$ cat src/rtl/fetch_buffer.sv
// In-order instruction fetch queue between the PC register, instruction memory and decode.
// Define FETCH_BUF_BYPASS_EN to forward a returning response straight to decode when it fills the queue head.
module fetch_buffer #(
    parameter int PC_WIDTH   = 32,
    parameter int INST_WIDTH = 32,
    parameter int DEPTH      = 4
) (
    input  logic                  clk,
    input  logic                  rst,
    input  logic                  cpu_en,
    input  logic [PC_WIDTH-1:0]   pc,
    input  logic                  redirect,
    output logic                  pc_stall,
    output logic                  imem_req_valid,
    output logic [PC_WIDTH-1:0]   imem_req_addr,
    input  logic                  imem_req_ready,
    input  logic                  imem_resp_valid,
    input  logic [INST_WIDTH-1:0] imem_resp_inst,
    output logic                  dec_valid,
    output logic [INST_WIDTH-1:0] dec_inst,
    output logic [PC_WIDTH-1:0]   dec_pc,
    input  logic                  dec_ready
);

    localparam int AW = (DEPTH > 1) ? $clog2(DEPTH) : 1;
    localparam int CW = AW + 1;
    localparam logic [CW-1:0] FULL    = CW'(DEPTH);
    localparam logic [CW-1:0] CNT_ONE = CW'(1);
    localparam logic [AW-1:0] PTR_ONE = AW'(1);

    logic [PC_WIDTH-1:0]   pc_mem   [DEPTH];
    logic [INST_WIDTH-1:0] inst_mem [DEPTH];
    logic [DEPTH-1:0]      filled;

    logic [AW-1:0] wr_ptr;
    logic [AW-1:0] fill_ptr;
    logic [AW-1:0] rd_ptr;
    logic [CW-1:0] alloc_cnt;
    // pend_cnt = allocated but not yet filled; kept explicitly because
    // wr_ptr == fill_ptr is ambiguous between empty and all-outstanding.
    logic [CW-1:0] pend_cnt;
    logic [CW-1:0] drop_cnt;

    logic          flush;
    logic          accept;
    logic          drop_hit;
    logic          fill_hit;
    logic          head_filled;
    logic          bypass_hit;
    logic          deq;
    logic [CW-1:0] drop_total;
    logic [CW-1:0] flush_drop;
    logic [CW-1:0] alloc_next;
    logic [CW-1:0] pend_next;

    always_comb begin
        flush          = cpu_en & redirect;
        imem_req_valid = cpu_en & ~redirect & (alloc_cnt < FULL) & (drop_cnt == '0);
        imem_req_addr  = pc;
        accept         = imem_req_valid & imem_req_ready;
        pc_stall       = ~accept;

        drop_hit    = imem_resp_valid & (drop_cnt != '0);
        fill_hit    = imem_resp_valid & (drop_cnt == '0) & (pend_cnt != '0);
        head_filled = filled[rd_ptr];
`ifdef FETCH_BUF_BYPASS_EN
        bypass_hit  = fill_hit & (fill_ptr == rd_ptr) & ~head_filled;
`else
        bypass_hit  = 1'b0;
`endif

        dec_valid = cpu_en & ~redirect & (head_filled | bypass_hit);
        dec_inst  = bypass_hit ? imem_resp_inst : inst_mem[rd_ptr];
        dec_pc    = pc_mem[rd_ptr];
        deq       = dec_valid & dec_ready;

        // A response in the flush cycle belongs to the old stream and retires one drop.
        drop_total = drop_cnt + pend_cnt;
        flush_drop = (imem_resp_valid && (drop_total != '0)) ? (drop_total - CNT_ONE) : drop_total;

        alloc_next = alloc_cnt;
        if (accept && !deq) begin
            alloc_next = alloc_cnt + CNT_ONE;
        end else if (!accept && deq) begin
            alloc_next = alloc_cnt - CNT_ONE;
        end

        pend_next = pend_cnt;
        if (accept && !fill_hit) begin
            pend_next = pend_cnt + CNT_ONE;
        end else if (!accept && fill_hit) begin
            pend_next = pend_cnt - CNT_ONE;
        end
    end

    always_ff @(posedge clk or posedge rst) begin
        if (rst) begin
            wr_ptr    <= '0;
            fill_ptr  <= '0;
            rd_ptr    <= '0;
            alloc_cnt <= '0;
            pend_cnt  <= '0;
            drop_cnt  <= '0;
            filled    <= '0;
        end else if (flush) begin
            wr_ptr    <= '0;
            fill_ptr  <= '0;
            rd_ptr    <= '0;
            alloc_cnt <= '0;
            pend_cnt  <= '0;
            drop_cnt  <= flush_drop;
            filled    <= '0;
        end else begin
            if (accept) begin
                filled[wr_ptr] <= 1'b0;
                wr_ptr         <= wr_ptr + PTR_ONE;
            end
            if (fill_hit) begin
                // A bypassed entry consumed this cycle never becomes filled.
                if (!(bypass_hit && deq)) begin
                    filled[fill_ptr] <= 1'b1;
                end
                fill_ptr <= fill_ptr + PTR_ONE;
            end
            if (deq) begin
                if (!bypass_hit) begin
                    filled[rd_ptr] <= 1'b0;
                end
                rd_ptr <= rd_ptr + PTR_ONE;
            end
            if (drop_hit) begin
                drop_cnt <= drop_cnt - CNT_ONE;
            end
            alloc_cnt <= alloc_next;
            pend_cnt  <= pend_next;
        end
    end

    // Payload storage needs no reset; filled bits gate every use of it.
    always_ff @(posedge clk) begin
        if (accept) begin
            pc_mem[wr_ptr] <= pc;
        end
        if (fill_hit && !flush) begin
            inst_mem[fill_ptr] <= imem_resp_inst;
        end
    end

endmodule

$ cat config.mk
export PLATFORM = ihp-sg13g2
export DESIGN_NAME = fetch_buffer
export DESIGN_NICKNAME = d
export VERILOG_FILES = /design/src/rtl/fetch_buffer.sv
export SDC_FILE = /design/constraint.sdc
export NUM_CORES = 1
export LEC_CHECK = 0
export BUFFER_PORTS_ARGS = -buffer_cell sg13g2_buf_2
export CAP_MARGIN = 40
export CORE_UTILIZATION = 30
export CTS_CLUSTER_DIAMETER = 40
export DETAILED_ROUTE_END_ITERATION = 8
export GPL_TIMING_DRIVEN = 1
export PLACE_DENSITY = 0.56
export SLEW_MARGIN = 20
export SYNTH_ARGS = -nofsm -noshare
export SYNTH_HDL_FRONTEND = slang
export SYNTH_SLANG_ARGS = --single-unit
$ cat constraint.sdc
create_clock -name clk -period 1.2 [get_ports clk]
set_input_delay 0 -clock clk [delete_from_list [all_inputs] [get_ports clk]]
set_output_delay 0 -clock clk [all_outputs]
set_load 0.1 [all_outputs]
; ---- After elaboration in Yosys (flattened, before gate mapping)
; Memories as Yosys holds them, arrays and structs flattened.
; Cells that the tools add are included.
[totals]
elab_cells = 99
output_inout_bits = 99
ff_bits = 19
mem_count = 2
ramBits = 256
input_bits = 71
[op_classes]
reduce_logical = 23
muxes = 33
n_lt_le_gt_ge = 7
n_addsub = 10
n_bitwise = 17
[memory_table]
columns = name, depth, width, read_ports, rd_ports_with_merged_regs, write_ports, line_no
row1 = inst_mem, 4, 32, 1, 0, 1, 32  ; logic [INST_WIDTH-1:0] inst_mem [DEPTH];
row2 = pc_mem, 4, 32, 1, 0, 1, 31  ; logic [PC_WIDTH-1:0] pc_mem [DEPTH];
[ops]
columns = cell, count
row1 = $mux W3, 9
row2 = $mux W4, 6
row3 = $reduce_bool A3 Y1, 5
row4 = $mux W2, 6
row5 = $sub A3 B1 Y3 const B, 4
row6 = $and A1 B1 Y1, 10
row7 = $logic_and A1 B1 Y1, 9
row8 = $lt A2 B3 Y1 const B, 3
row9 = $and A4 B4 Y4, 2
row10 = $mux W1, 8
row11 = $not A4 Y4, 2
row12 = $reduce_bool A2 Y1, 4
row13 = $add A2 B1 Y2 const B, 3
row14 = $add A3 B1 Y3 const B, 2
row15 = $demux W1 S2, 3
row16 = $ge A2 B1 Y1 const B, 3
row17 = $logic_not A1 Y1, 4
row18 = $or A4 B4 Y4, 1
row19 = $add A3 B3 Y3, 1
row20 = $logic_not A3 Y1, 1
row21 = $lt A3 B3 Y1 const B, 1
row22 = $bmux W1 S2, 1
row23 = $not A1 Y1, 2

; ---- Depth between registers and ports, before layout
; Gate-level depths: netlist (run 1).
[logic_depth]
depth_word = 14
ltp_mapped = 9
mapped_depth_nobuf = 6

; ---- Worst setup path before layout (run 1)
; OpenSTA, ideal clock, no wires.
[synth_path]
kind = register to register
startpoint = register drop_cnt[2]
endpoint = memory pc_mem[0][10]
slack_ns = -0.262
setup_time_ns = 0.122
arrival_time_ns = 1.340
synth_period_minus_slack_ns = 1.462
path_stages_with_launch = 10
n_path_buf = 4
cell_sequence = dfrbpq_1 -> buf_8 -> nor4_1 -> and3_1 -> buf_4 -> inv_2 -> nor3_1 -> buf_4 -> buf_8 -> mux2_1
[synth_via]
elab_chain_len = 5
[synth_rtl]
columns = element, line_no
row1 = from (decl), 42  ; logic [CW-1:0] drop_cnt;
row2 = from (signal assigned), 111  ; drop_cnt <= flush_drop;
row3 = from (signal assigned), 132  ; drop_cnt <= drop_cnt - CNT_ONE;
row4 = $logic_not A3 Y1, 58  ; imem_req_valid = cpu_en & ~redirect & (alloc_cnt < FULL) & (drop_cnt == '0);
row5 = $and A1 B1 Y1, 58
row6 = $and A1 B1 Y1, 60  ; accept = imem_req_valid & imem_req_ready;
row7 = $mux W1, 141  ; if (accept) begin
row8 = $mux W1 (not written as such), 142  ; pc_mem[wr_ptr] <= pc;
row9 = to (decl), 31
; No other way between the ends.

; ---- Worst setup path after layout (run 1)
[layout_path]
startpoint = register drop_cnt[1]
endpoint = memory pc_mem[1][10]
; Same word-level chain as after synthesis.

==> run summary, run 1 <==
The flow ran to the end, but the final reports show violations. The checks that failed: max-fanout violations, negative setup slack. The data required time of the worst path came out at 1.49 ns.

The power per cell area came out at 1262 mW/mm^2. The max-slew violation total from the final report came out at 0. The wire length reported by the detailed router came out at 45.32 mm. The worst setup path is captured at a register. The final period utilization is 110.5%. Sequential cells burn 34.5% of the power.

The register-to-register path setup slack came out at -0.13 ns. The commonest non-fill, non-tap cell in the layout is sg13g2_dfrbpq_1. The area growth from synthesis to final layout is 68.81%.

The count of max-cap constraint violations is 0. TritonCTS built the clock tree. The worst setup path is launched from a register. The clock latency of the later-clocked register in the worst-skew pair came out at 0.42 ns. The global route total overflow came out at 0. The share of post-route cells with drive strength above 1 came out at 29.48%. Each instance of the synthesized netlist takes up on average 28.01 sq um. The post-place instance area is 0.02941 sq mm.

Setup repair after global routing could not meet its margin everywhere. The number of setup violations in the final report came out at 324. For the pin with the worst max-slew slack, the measured transition is 0.2414 ns.

The max-fanout violation count is 1. The vertical die dimension is 312.4 microns. In this run the tool buffered the top-level ports with 169 buffer cells. The post-route antenna net violation count is 0. Of the total synthesized cell area, the portion taken by XOR and XNOR cells is 0.7548%. The count of warnings emitted by yosys is 1. The worst clock skew is 0.01474 ns.

The critical path is of the register to register type. After layout, the minimum clock period comes to 1.327 ns. Headroom to the max-slew limit came out at 90.37%. Wire segments on Metal3 add up to 20.58 mm in the final route. The average routed wire per standard cell came out at 28.98 microns. Of all nets on the critical path, the largest fanout is 6. After legalization and detailed placement, the total HPWL measured 31.30 mm. After detailed routing, the number of remaining DRC violations is 0. Entering global routing, the biggest net connects 17 pins. The wire length of the first global-routing pass came out at 67.64 mm.

The share of power burned in the clock network is 35.3%. The switching fraction of total power is 25.05%. Based on the critical path, the design can be clocked at up to 753.9 MHz.

In this run the core area contains 73 standard-cell rows. The aggregate global-route resource usage is 5.980%. The hold path endpoint is drop_cnt[1]$_DFFE_PP0P_. The peak ir drop on the vdd network is 20350 uV. The worst hold path begins at imem_resp_valid. The tree is rooted in a sg13g2_buf_8. The cell-internal power is 0.03684 W.

The post-route cell area came out at 0.03896 sq mm. The standby leakage power is 2833 nW. The clock-pin slew reported for the worst setup and hold paths after clock tree synthesis is 0.02 ns.

Clock tree synthesis found a total of 275 sinks. In this run the count of I/O pins placed on the die edge is 170. The number of antenna violations at the first check in global routing is 0. The compound-gate portion of the synthesized area came out at 1.281%. Combinational logic is responsible for 30.2% of the overall power. The number of global-route vias before repair came out at 9208. By area, the combinational part of the netlist is dominated by multiplexers.

The number of antenna cells inserted came out at 0. The initial utilization of the core area, before any placement, comes to 30.20%. The count of endpoints failing hold in the final timing report is 0. The post-synthesis instance area is 0.02308 sq mm. The sequential cell area fraction in the yosys report is 58.38%. The floorplan step set the die width to 312.4 microns.

The worst flop-to-flop path startpoint is drop_cnt[1]$_DFFE_PP0P_. On the final layout, the worst hold slack is 0.04512 ns. Data arrives at the worst endpoint at 1.62 ns. Along the worst hold path, the cell count comes to 5. Summed over all failing endpoints, the final setup total negative slack is -25.90 ns. The total Metal4 wirelength after detailed routing came out at 277 microns.

The longest clock path from root to sink contains 3 buffers. The switching component of the power came out at 0.01232 W. The number of buffers added by the clock tree synthesis step is 83. The number of nets in the finished design is 1576.

The H-tree depth reported by CTS is 4. The detailed router finished its first iteration with 246 violations. The total iterations of the first detailed-routing run is 4. The ratio of routed vias to standard cells is 5.262. The portion of synthesized area spent on multiplexers is 30.86%. The least setup slack across all paths after layout came out at -0.1265 ns. The min-delay analysis places its worst path in the category input pin to register. The weighted congestion at the end of routability-driven global placement came out at 0.4976. The detailed router put a total of 24.47 mm of wire on Metal2. The worst register-to-register path has a depth of 9. The well-tap cell count is 0. In the layout the commonest cells are sg13g2_dfrbpq_1 (270), sg13g2_mux2_1 (256), sg13g2_tiehi (256), sg13g2_buf_16 (241), sg13g2_buf_2 (118). The filler cells instantiated in the layout total 3878. The post-synthesis sequential element count is 275. The number of instances in the synthesized netlist is 824. The number of distinct library cell variants in the gate-level netlist after synthesis came out at 35. After floorplanning, the core was sized to cover 0.07642 sq mm.

The worst register-to-register path ends at pc_mem[1][10]$_DFFE_PP_. The final route contains 8229 vias. Of the total synthesized cell area, the portion taken by AND, OR, NAND and NOR gates is 3.318%. The overall die area came out at 0.09756 sq mm.
==> worst max path at each step <==
stage | startpoint | end | slack [ns] | cells past startpoint
6_report | drop_cnt[1]$_DFFE_PP0P_ | pc_mem[1][10]$_DFFE_PP_ | -0.13 | 9
5_1_grt | drop_cnt[0]$_DFFE_PP0P_ | inst_mem[3][28]$_DFFE_PP_ | -0.22 | 7
4_1_cts | rd_ptr[1]$_DFFE_PP0P_ | dec_inst[0] | -0.19 | 5
3_5_place_dp | drop_cnt[1]$_DFFE_PP0P_ | pc_mem[0][19]$_DFFE_PP_ | -0.13 | 8
3_3_place_gp | drop_cnt[0]$_DFFE_PP0P_ | inst_mem[0][29]$_DFFE_PP_ | -0.11 | 7
2_1_floorplan | drop_cnt[0]$_DFFE_PP0P_ | inst_mem[0][12]$_DFFE_PP_ | -0.05 | 9
==> timing repair <==
item / 4_1_cts / 5_1_grt
pin swaps: 12 / 15
hold endpoints to repair: 269 / 0
setup endpoints to repair: 316 / 338
hold buffers: 67 / 0
gates cloned: 0 / 0
setup buffers: 53 / 50
resized for setup: 157 / 85
==> cell families (layout without fill, tap and decap cells) <==
logic type,count (synthesis),count (layout)
buffers and inverters,105,590
AO/OA/AOI/OAI,30,30
AND/OR/NAND/NOR,80,80
other,1,256
XOR/XNOR,12,12
multiplexers,321,321
flip-flops,275,275
==> power groups by stage <==
stage          Combinational, W  Sequential, W  Clock (W)
2_1_floorplan           0.00789         0.0167          0
3_3_place_gp             0.0140         0.0170          0
3_5_place_dp             0.0140         0.0170          0
4_1_cts                  0.0147         0.0170     0.0175
5_1_grt                  0.0154         0.0172     0.0180
6_report                 0.0148         0.0170     0.0174
==> through the flow <==
| step | cells | total power, W | utilization [%] | setup WS, ns |
|---|---|---|---|---|
| CTS | 1538 | 0.04919 | 49.57 | -0.1902 |
| floorplan | 1079 | 0.02455 | - | -0.05486 |
| global route | 1564 | 0.05062 | 50.97 | -0.2195 |
| finish | 1564 | 0.04916 | 50.97 | -0.1265 |
| detailed placement | 1278 | 0.03106 | 38.48 | -0.1269 |
| global placement | 1278 | 0.03099 | 38.48 | -0.1101 |
==> critical path: stages, from the launching register on <==
cell,delay [ns]
sg13g2_dfrbpq_2,0.18
sg13g2_nor4_2,0.15
sg13g2_and3_2,0.18
sg13g2_buf_8,0.09
sg13g2_nand3b_1,0.13
sg13g2_buf_8,0.13
sg13g2_buf_16,0.09
sg13g2_buf_2,0.08
sg13g2_buf_8,0.07
sg13g2_mux2_1,0.12
==> registers in the layout, indices dropped and copies added (netlist names) <==
| name | cells |
|---|---|
| alloc_cnt | 3 |
| drop_cnt | 3 |
| fill_ptr | 2 |
| filled | 4 |
| inst_mem | 128 |
| pc_mem | 128 |
| pend_cnt | 3 |
| rd_ptr | 2 |
| wr_ptr | 2 |
==> per-layer routing <==
layer   vias up  track usage, %  part of all wire [%]
Metal5        -               0                     0
Metal4        0         0.04346                  0.61
Metal3       57           10.17                    45
Metal2     3688           14.05                    54
Metal1     4484               -                     -
==> cell usage after synthesis <==
cell	count	area share, %
sg13g2_dfrbpq_1	275	58
sg13g2_mux2_1	256	20
sg13g2_mux4_1	65	11
sg13g2_buf_1	56	1.8
sg13g2_buf_4	18	1.1
sg13g2_nor2_1	15	0.47
sg13g2_a21oi_1	14	0.55
sg13g2_buf_2	10	0.39
sg13g2_nand3_1	10	0.39
sg13g2_nand2_1	9	0.28
sg13g2_nor3_1	9	0.35
sg13g2_o21ai_1	9	0.35
sg13g2_xnor2_1	9	0.57
sg13g2_and2_1	8	0.31
sg13g2_buf_8	7	0.72
sg13g2_inv_1	7	0.17
sg13g2_buf_16	6	1.2
sg13g2_nand3b_1	5	0.28
sg13g2_nand4_1	5	0.24
sg13g2_a22oi_1	3	0.14
sg13g2_nor2b_1	3	0.12
sg13g2_or2_1	3	0.12
sg13g2_xor2_1	3	0.19
sg13g2_a21o_1	2	0.11
sg13g2_a221oi_1	2	0.13
sg13g2_and3_1	2	0.11
sg13g2_and4_1	2	0.13
sg13g2_nand2b_1	2	0.079
sg13g2_nor4_1	2	0.094
sg13g2_or4_1	2	0.13
sg13g2_inv_2	1	0.031
sg13g2_nor3_2	1	0.071
sg13g2_nor4_2	1	0.094
sg13g2_or3_1	1	0.055
sg13g2_tiehi	1	0.031
==> cell type report <==
type / instances / area (sq um) / share of cell area [%]
sequential: 275 / 13480 / 34.60
timing repair buffer: 438 / 10040 / 25.77
tie: 256 / 1858 / 4.769
clock inverter: 30 / 225.0 / 0.5775
clock buffer: 114 / 4844 / 12.44
multi-input combinational: 443 / 8439 / 21.66
inverter: 8 / 72.58 / 0.1863
Note: power is estimated with default switching activity, not from simulation.
==> inputs of run 2 (changes only) <==
--- a/config.mk
+++ b/config.mk
@@ -11,7 +11,7 @@
 export CTS_CLUSTER_DIAMETER = 40
 export DETAILED_ROUTE_END_ITERATION = 8
 export GPL_TIMING_DRIVEN = 1
-export PLACE_DENSITY = 0.56
+export PLACE_DENSITY = 0.54
 export SLEW_MARGIN = 20
 export SYNTH_ARGS = -nofsm -noshare
 export SYNTH_HDL_FRONTEND = slang
==> constraint.sdc (replaced) <==
create_clock -name clk -period 1.6 [get_ports clk]
set_input_delay 0 -clock clk [delete_from_list [all_inputs] [get_ports clk]]
set_output_delay 0 -clock clk [all_outputs]
set_load 0.1 [all_outputs]
==> run 2 against run 1 <==
  * The run ends with max-fanout violations unresolved
  * Setup slack improved by 0.19 ns
  * Via count fell by 5.5%
  * Fmax fell by 14%
  * Wire length fell by 4.9%
  * First-iteration DRC count rose by 4.9%
  * Largest cell class unchanged
==> run summary, run 2 (same netlist as run 1, synthesis figures left out) <==
The flow ran to the end, but the final reports show violations. The checks that failed: max-fanout violations. The final routed DRC violation total came out at 0.

STA classifies the critical path startpoint as a register. Across the run, the number of max-cap violations was 0. The data required time of the worst path is 1.89 ns.

The total iterations of the first detailed-routing run came out at 4. The nature of the critical path endpoint is a register. Across every metal layer, demand over resource in global routing totals 5.819%. TritonCTS built the clock tree.

The number of setup violations in the final report came out at 0. The number of buffers added by the clock tree synthesis step came out at 88. The power per cell area came out at 1013 mW/mm^2. The number of antenna violations at the first check in global routing is 0. The peak ir drop on the vdd network is 10050 uV. The standby leakage power came out at 3016 nW. The commonest non-fill, non-tap cell in the layout is sg13g2_dfrbpq_1. The final critical path takes up 96.09% of the cycle. The max-slew violation total from the final report came out at 0. The ratio of routed vias to standard cells is 5.325.

The sum of net half-perimeters after detailed placement came out at 31.30 mm. The total placed cells including tap cells came out at 1247. For the worst flop-to-flop path, the logic depth is 8. The die span in x came out at 312.4 microns. The filler cell count came out at 4309. The multi-input combinational cells in the finished layout cover a total of 0.008372 sq mm. The overall die area is 0.09756 sq mm. The floorplan has 73 rows.

The clock latency of the later-clocked register in the worst-skew pair came out at 0.40 ns. Summing all flip-flop and latch instances after layout gives 0.01347 sq mm. The area growth from synthesis to final layout is 44.30%.

The relative max-transition margin is 85.43%. The detailed router placed 7780 vias in this run. Leaving out fill and tap cells, the most frequent cells in the layout are sg13g2_dfrbpq_1 (275), sg13g2_mux2_1 (256), sg13g2_tiehi (256), sg13g2_buf_2 (169), sg13g2_buf_16 (121). The worst hold path stage count came out at 5. The worst path needs 1.537 ns of the cycle, external delays included. The number of primary I/O pins is 170.

The H-tree depth reported by CTS came out at 4. The vertical die dimension is 312.4 microns. The core region is 0.07642 sq mm. For hold timing, the worst endpoint is wr_ptr[0]$_DFFE_PP0P_. After routing, the total negative slack on setup checks comes to 0 ns. The tightest min-delay check is of the input pin to register type.

The global route total overflow is 0. The max-fanout violation count was 1. The starting density of the core came out at 30.20%. The maximum buffer depth of the clock tree came out at 3.

The largest fanout of any net on the critical path came out at 8. The DRC violation total after the first TritonRoute iteration came out at 258. The actual transition at the worst max-transition pin is 0.3654 ns.

For this design, the sink count on the clock tree is 275. The flow inserted 0 tap cells. The post-route antenna net violation count came out at 0.

The weighted congestion at the end of routability-driven global placement is 0.5070. After clock tree synthesis, the clock-pin slew on the worst setup and hold paths is 0.02 ns. The pin count of the biggest net entering global routing came out at 17. Dividing the detail-routed wire length by the instance count gives 29.51 microns. The maximum clock frequency is 650.4 MHz. The register-to-register path setup slack is 0.06 ns. The non-filler instance count after layout is 1461. The critical path arrival came out at 1.82 ns.

The number of nets in the finished design is 1480. The largest registers in the layout are inst_mem (128), pc_mem (128), filled (4). The kind of critical path is register to register.

The number of antenna cells inserted came out at 0. Clock skew on the completed layout was measured at 0.005727 ns. The first global-routing pass estimated 65.73 mm of wire. The startpoint identified for the worst hold timing path is imem_req_ready. The share of post-route cells with drive strength above 1 is 24.37%. Summed over all layers, the routed wires come to 43.11 mm.

The startpoint identified for the worst register-to-register timing path is drop_cnt[0]$_DFFE_PP0P_. The count of endpoints failing hold in the final timing report came out at 0. During placement, the flow inserted port buffers numbering 169. The endpoint identified for the worst register-to-register timing path is inst_mem[1][14]$_DFFE_PP_. The number of global-route vias before repair is 9009. In this run the clock root is driven by a sg13g2_buf_8.
[run 2: cell type report]
class / instances / share of cell area [%]
repair buffers: 337 / 13.97
tie cells: 256 / 5.579
clock inverters: 34 / 0.7301
clock buffers: 108 / 13.99
inverters: 8 / 0.1362
multi-input cells: 443 / 25.14
flip-flops and latches: 275 / 40.45
[run 2: per-stage QoR]
stage / utilization (%) / hold slack (ns) / cell area (sq um) / worst slack (ns) / power (W)
2_1_floorplan: - / 0.1291 / 24930 / 0.1380 / 0.01835
3_3_place_gp: 35.46 / 0.2215 / 27100 / 0.09811 / 0.02105
3_5_place_dp: 35.46 / 0.2208 / 27100 / 0.08892 / 0.02109
4_1_cts: 43.43 / 0.02634 / 33190 / -0.006634 / 0.03393
5_1_grt: 43.57 / 0.04240 / 33300 / -0.05421 / 0.03476
6_report: 43.57 / 0.04731 / 33300 / 0.06257 / 0.03373
[run 2: how the worst max path moves through the flow]
| stage | start | endpoint | slack [ns] |
|---|---|---|---|
| 2_1_floorplan | drop_cnt[2]$_DFFE_PP0P_ | pc_mem[0][10]$_DFFE_PP_ | 0.14 |
| 3_3_place_gp | drop_cnt[0]$_DFFE_PP0P_ | inst_mem[0][24]$_DFFE_PP_ | 0.1 |
| 3_5_place_dp | drop_cnt[0]$_DFFE_PP0P_ | inst_mem[0][24]$_DFFE_PP_ | 0.09 |
| 4_1_cts | rd_ptr[1]$_DFFE_PP0P_ | dec_inst[23] | -0.007 |
| 5_1_grt | drop_cnt[0]$_DFFE_PP0P_ | inst_mem[1][14]$_DFFE_PP_ | -0.05 |
| 6_report | drop_cnt[0]$_DFFE_PP0P_ | inst_mem[1][14]$_DFFE_PP_ | 0.06 |
[run 2: timing repair]
action                                  in CTS  in global routing
setup buffers                                0                  2
endpoints found under the setup margin      41                 72
resized for setup                           10                 20
hold buffers                                70                  0
pin swaps                                    0                  1
endpoints found under the hold margin      271                  0
[run 2: where the power goes]
group	switching, W	internal [W]
logic	0.00484	0.00360
clock network	0.00322	0.00937
registers	0.000667	0.0120
[run 2: worst max-delay path, cell delays in order (launching register included)]
cell	delay (ns)
sg13g2_dfrbpq_1	0.18
sg13g2_buf_1	0.12
sg13g2_nand2b_2	0.15
sg13g2_or4_1	0.24
sg13g2_nor3_2	0.16
sg13g2_nand2_1	0.13
sg13g2_buf_8	0.12
sg13g2_buf_1	0.15
sg13g2_mux2_1	0.17
[run 2: layer usage]
layer,vias to the layer above,track usage (%),routed length [microns]
Metal2,3486,12.95,21760
Metal1,4270,-,-
Metal5,-,0,0
Metal3,24,10.50,21240
Metal4,0,0,112
==> inputs of run 3 (changes only) <==
==> constraint.sdc (replaced) <==
create_clock -name clk -period 2 [get_ports clk]
set_input_delay 0 -clock clk [delete_from_list [all_inputs] [get_ports clk]]
set_output_delay 0 -clock clk [all_outputs]
set_load 0.1 [all_outputs]
==> run 3 against run 2 <==
  * The run still ends with max-fanout violations unresolved
  * Highest routed layer unchanged
  * Critical path depth is 2 lower
  * Non-clock buffer count fell by 10
  * Cell count fell by 0.62%
  * Design area shrank 2.3%
  * Sequential share of layout area grew 0.96 points
  * Critical path type unchanged
  * Hold slack improved by 0.13 ns
  * Largest power group is now clock
  * Register-to-register slack improved by 0.14 ns
  * Fmax down 14%
  * Clock-buffer cell count grew 2
  * Sequential cell count did not move
  * Sequential power is 20% lower
  * Combinational power decreased by 29%
==> run summary, run 3 (same netlist as run 1, synthesis figures left out) <==
The max-slew violation total from the final report came to 0. The number of rows created at floorplan came out at 73. The CTS tree is done. The maximum clock frequency came out at 557.0 MHz. The post-route antenna net violation count is 0. The pre-CTS setup slack came out at 0.2961 ns. The relative max-transition margin came out at 84.49%. The critical path arrival came out at 2.08 ns. The worst clock skew is 0.01119 ns. The max-fanout violation count came to 1. Once the clock tree was built, the resizer swapped 0 gates to a different size. The post-place instance area came out at 0.02627 sq mm. The standard cell core area is 0.07642 sq mm. Setup repair after global routing left no endpoint under its margin. The area of the multi-input gates came out at 0.008357 sq mm.

The total number of clock tree sinks came out at 275. The number of primary I/O pins came out at 170. The kind of start point of the critical path is a register.

0 antenna diodes ended up in the layout. Clock-pin slew was measured on the worst setup and hold paths at 0.02 ns. The part of the total power dissipated in sequential elements is 38.3%. The standby leakage power came out at 3048 nW. The largest fanout of any net on the critical path came out at 7.

In this run the deepest clock path goes through 3 buffers. The port buffer count is 169. The number of global-route vias before repair was 8859.

The sum of negative setup slack is 0 ns. After global routing the overflow that remains totals 0. The sum of net half-perimeters after detailed placement came out at 30.85 mm. The least setup slack across all paths after layout came out at 0.2047 ns. The peak ir drop on the vdd network is 13620 uV. The sum of internal, switching and leakage power is 0.02651 W. The power per cell area came out at 814.8 mW/mm^2. The combined flip-flop and latch cell area came out at 0.01347 sq mm.

Counting the fill cells in the layout gives 4312. The count of endpoints failing hold in the final timing report is 0. The fraction of power consumed by combinational cells is 22.6%. The largest registers in the layout are inst_mem (128), pc_mem (128), filled (4). The number of antenna violations at the first check in global routing is 0.

The commonest non-fill, non-tap cell in the layout is sg13g2_dfrbpq_1. The switching fraction of total power came out at 26.04%. The number of buffers added by the clock tree synthesis step is 87. The area growth from synthesis to final layout is 40.96%. In this run, post-CTS hold repair placed 74 buffers. The path class of the tightest hold or removal check is input pin to register. The switching component of the power is 0.006904 W. Internal power comes to 0.01960 W.

Detailed routing inserted a total of 7799 vias. The total Metal4 wirelength after detailed routing came out at 206 microns. Max-cap violations in this run came to 0.

The run finished, with violations left. The starting density of the core came out at 30.20%. The post-route cell area is 0.03253 sq mm. For the worst setup path, the data required time is 2.28 ns.

The die is 312.4 microns wide. The ratio of routed vias to standard cells is 5.371. The wire length reported by the detailed router is 43.27 mm. The nature of the critical path endpoint is a register. Of the cells placed in the final design, the portion with a size suffix greater than 1 is 23.14%. The DRC violation total after the first TritonRoute iteration came out at 268. The number of nets in the finished design is 1469. For the pin with the worst max-slew slack, the measured transition is 0.3889 ns. The final period utilization is 89.76%. The first global-routing pass estimated 65.41 mm of wire.

The first TritonRoute pass finished after 4 iterations. The well-tap cell count is 0. The pin count of the biggest net entering global routing is 17. The final reports fail on max-fanout violations. In this run the number of H-tree levels came out at 4. The routed length on Metal3 came out at 20.96 mm. For this run, design rule violations remaining after detail routing come to 0. The detailed-routing wirelength on Metal2 is 22.10 mm. The clock latency of the later-clocked register in the worst-skew pair is 0.40 ns. The floorplan step set the die height to 312.4 microns.

The share of power burned in the clock network is 39.1%. The final critical path time including I/O delays and setup is 1.795 ns. At the end of routability-driven placement, the weighted congestion stood at 0.5120. The setup path with the least slack is of type register to register.

The aggregate global-route resource usage came out at 5.815%. The overall die area is 0.09756 sq mm. The post-CTS setup repair buffer count came out at 0. The number of setup violations in the final report came out at 0. In this run the clock root is driven by a sg13g2_buf_8. The average routed wire per standard cell came out at 29.80 microns.

The library cells used most frequently in the layout, excluding fill and tap cells, are sg13g2_dfrbpq_1 (275), sg13g2_mux2_1 (256), sg13g2_tiehi (256), sg13g2_buf_2 (187), sg13g2_buf_16 (109).
run 3: cell count changes in the layout (fill, tap and decap cells not counted), sizes merged:
cell         change
buf             -12
dlygate4sd3      +4
inv              -1
run 3: through the flow:
stage               hold slack, ns  instances  utilization [%]
global placement            0.2216       1235            34.38
finish                      0.1813       1452            42.57
detailed placement          0.2218       1235            34.38
floorplan                   0.1291       1079                -
global route                0.1248       1452            42.57
CTS                         0.1340       1452            42.57
run 3: worst paths after layout:
kind | startpoint | end | slack [ns] | cells past startpoint
min in group asynchronous | rst | drop_cnt[2]$_DFFE_PP0P_ | 0.37 | 3
worst max-delay path | drop_cnt[0]$_DFFE_PP0P_ | pend_cnt[2]$_DFFE_PP0P_ | 0.20 | 6
worst max register to register | drop_cnt[0]$_DFFE_PP0P_ | pend_cnt[2]$_DFFE_PP0P_ | 0.20 | 6
worst min register to register | inst_mem[0][2]$_DFFE_PP_ | inst_mem[0][2]$_DFFE_PP_ | 0.31 | 1
worst min-delay path | imem_resp_inst[1] | inst_mem[0][1]$_DFFE_PP_ | 0.18 | 3
max in group asynchronous | rst | filled[0]$_DFF_PP0_ | 1.32 | 4
run 3: power by group through the flow:
stage          Sequential [W]  Clock (W)  Combinational [W]
3_3_place_gp           0.0102          0            0.00591
2_1_floorplan         0.00999          0            0.00469
6_report               0.0102     0.0104            0.00598
5_1_grt                0.0103     0.0108            0.00629
4_1_cts                0.0102     0.0105            0.00606
3_5_place_dp           0.0102          0            0.00593
run 3: area by class of cell:
cell class / instances / share of cell area [%]
Clock buffer: 110 / 14.80
Clock inverter: 33 / 0.7139
Inverter: 8 / 0.1394
Multi-Input combinational cell: 443 / 25.69
Sequential cell: 275 / 41.41
Tie cell: 256 / 5.711
Timing Repair Buffer: 327 / 11.53
run 3: worst max-delay path: stages, from the launching register on:
cell	delay, ns
sg13g2_dfrbpq_1	0.22
sg13g2_nor4_1	0.22
sg13g2_and3_1	0.24
sg13g2_dlygate4sd3_1	0.40
sg13g2_a21oi_1	0.06
sg13g2_nor4_1	0.13
sg13g2_dlygate4sd3_1	0.40
run 3: layer usage:
layer	track usage [%]	vias up	part of all wire [%]
Metal5	0	-	0
Metal2	13.01	3521	51
Metal1	-	4243	-
Metal3	10.42	35	48
Metal4	0.02607	0	0.48
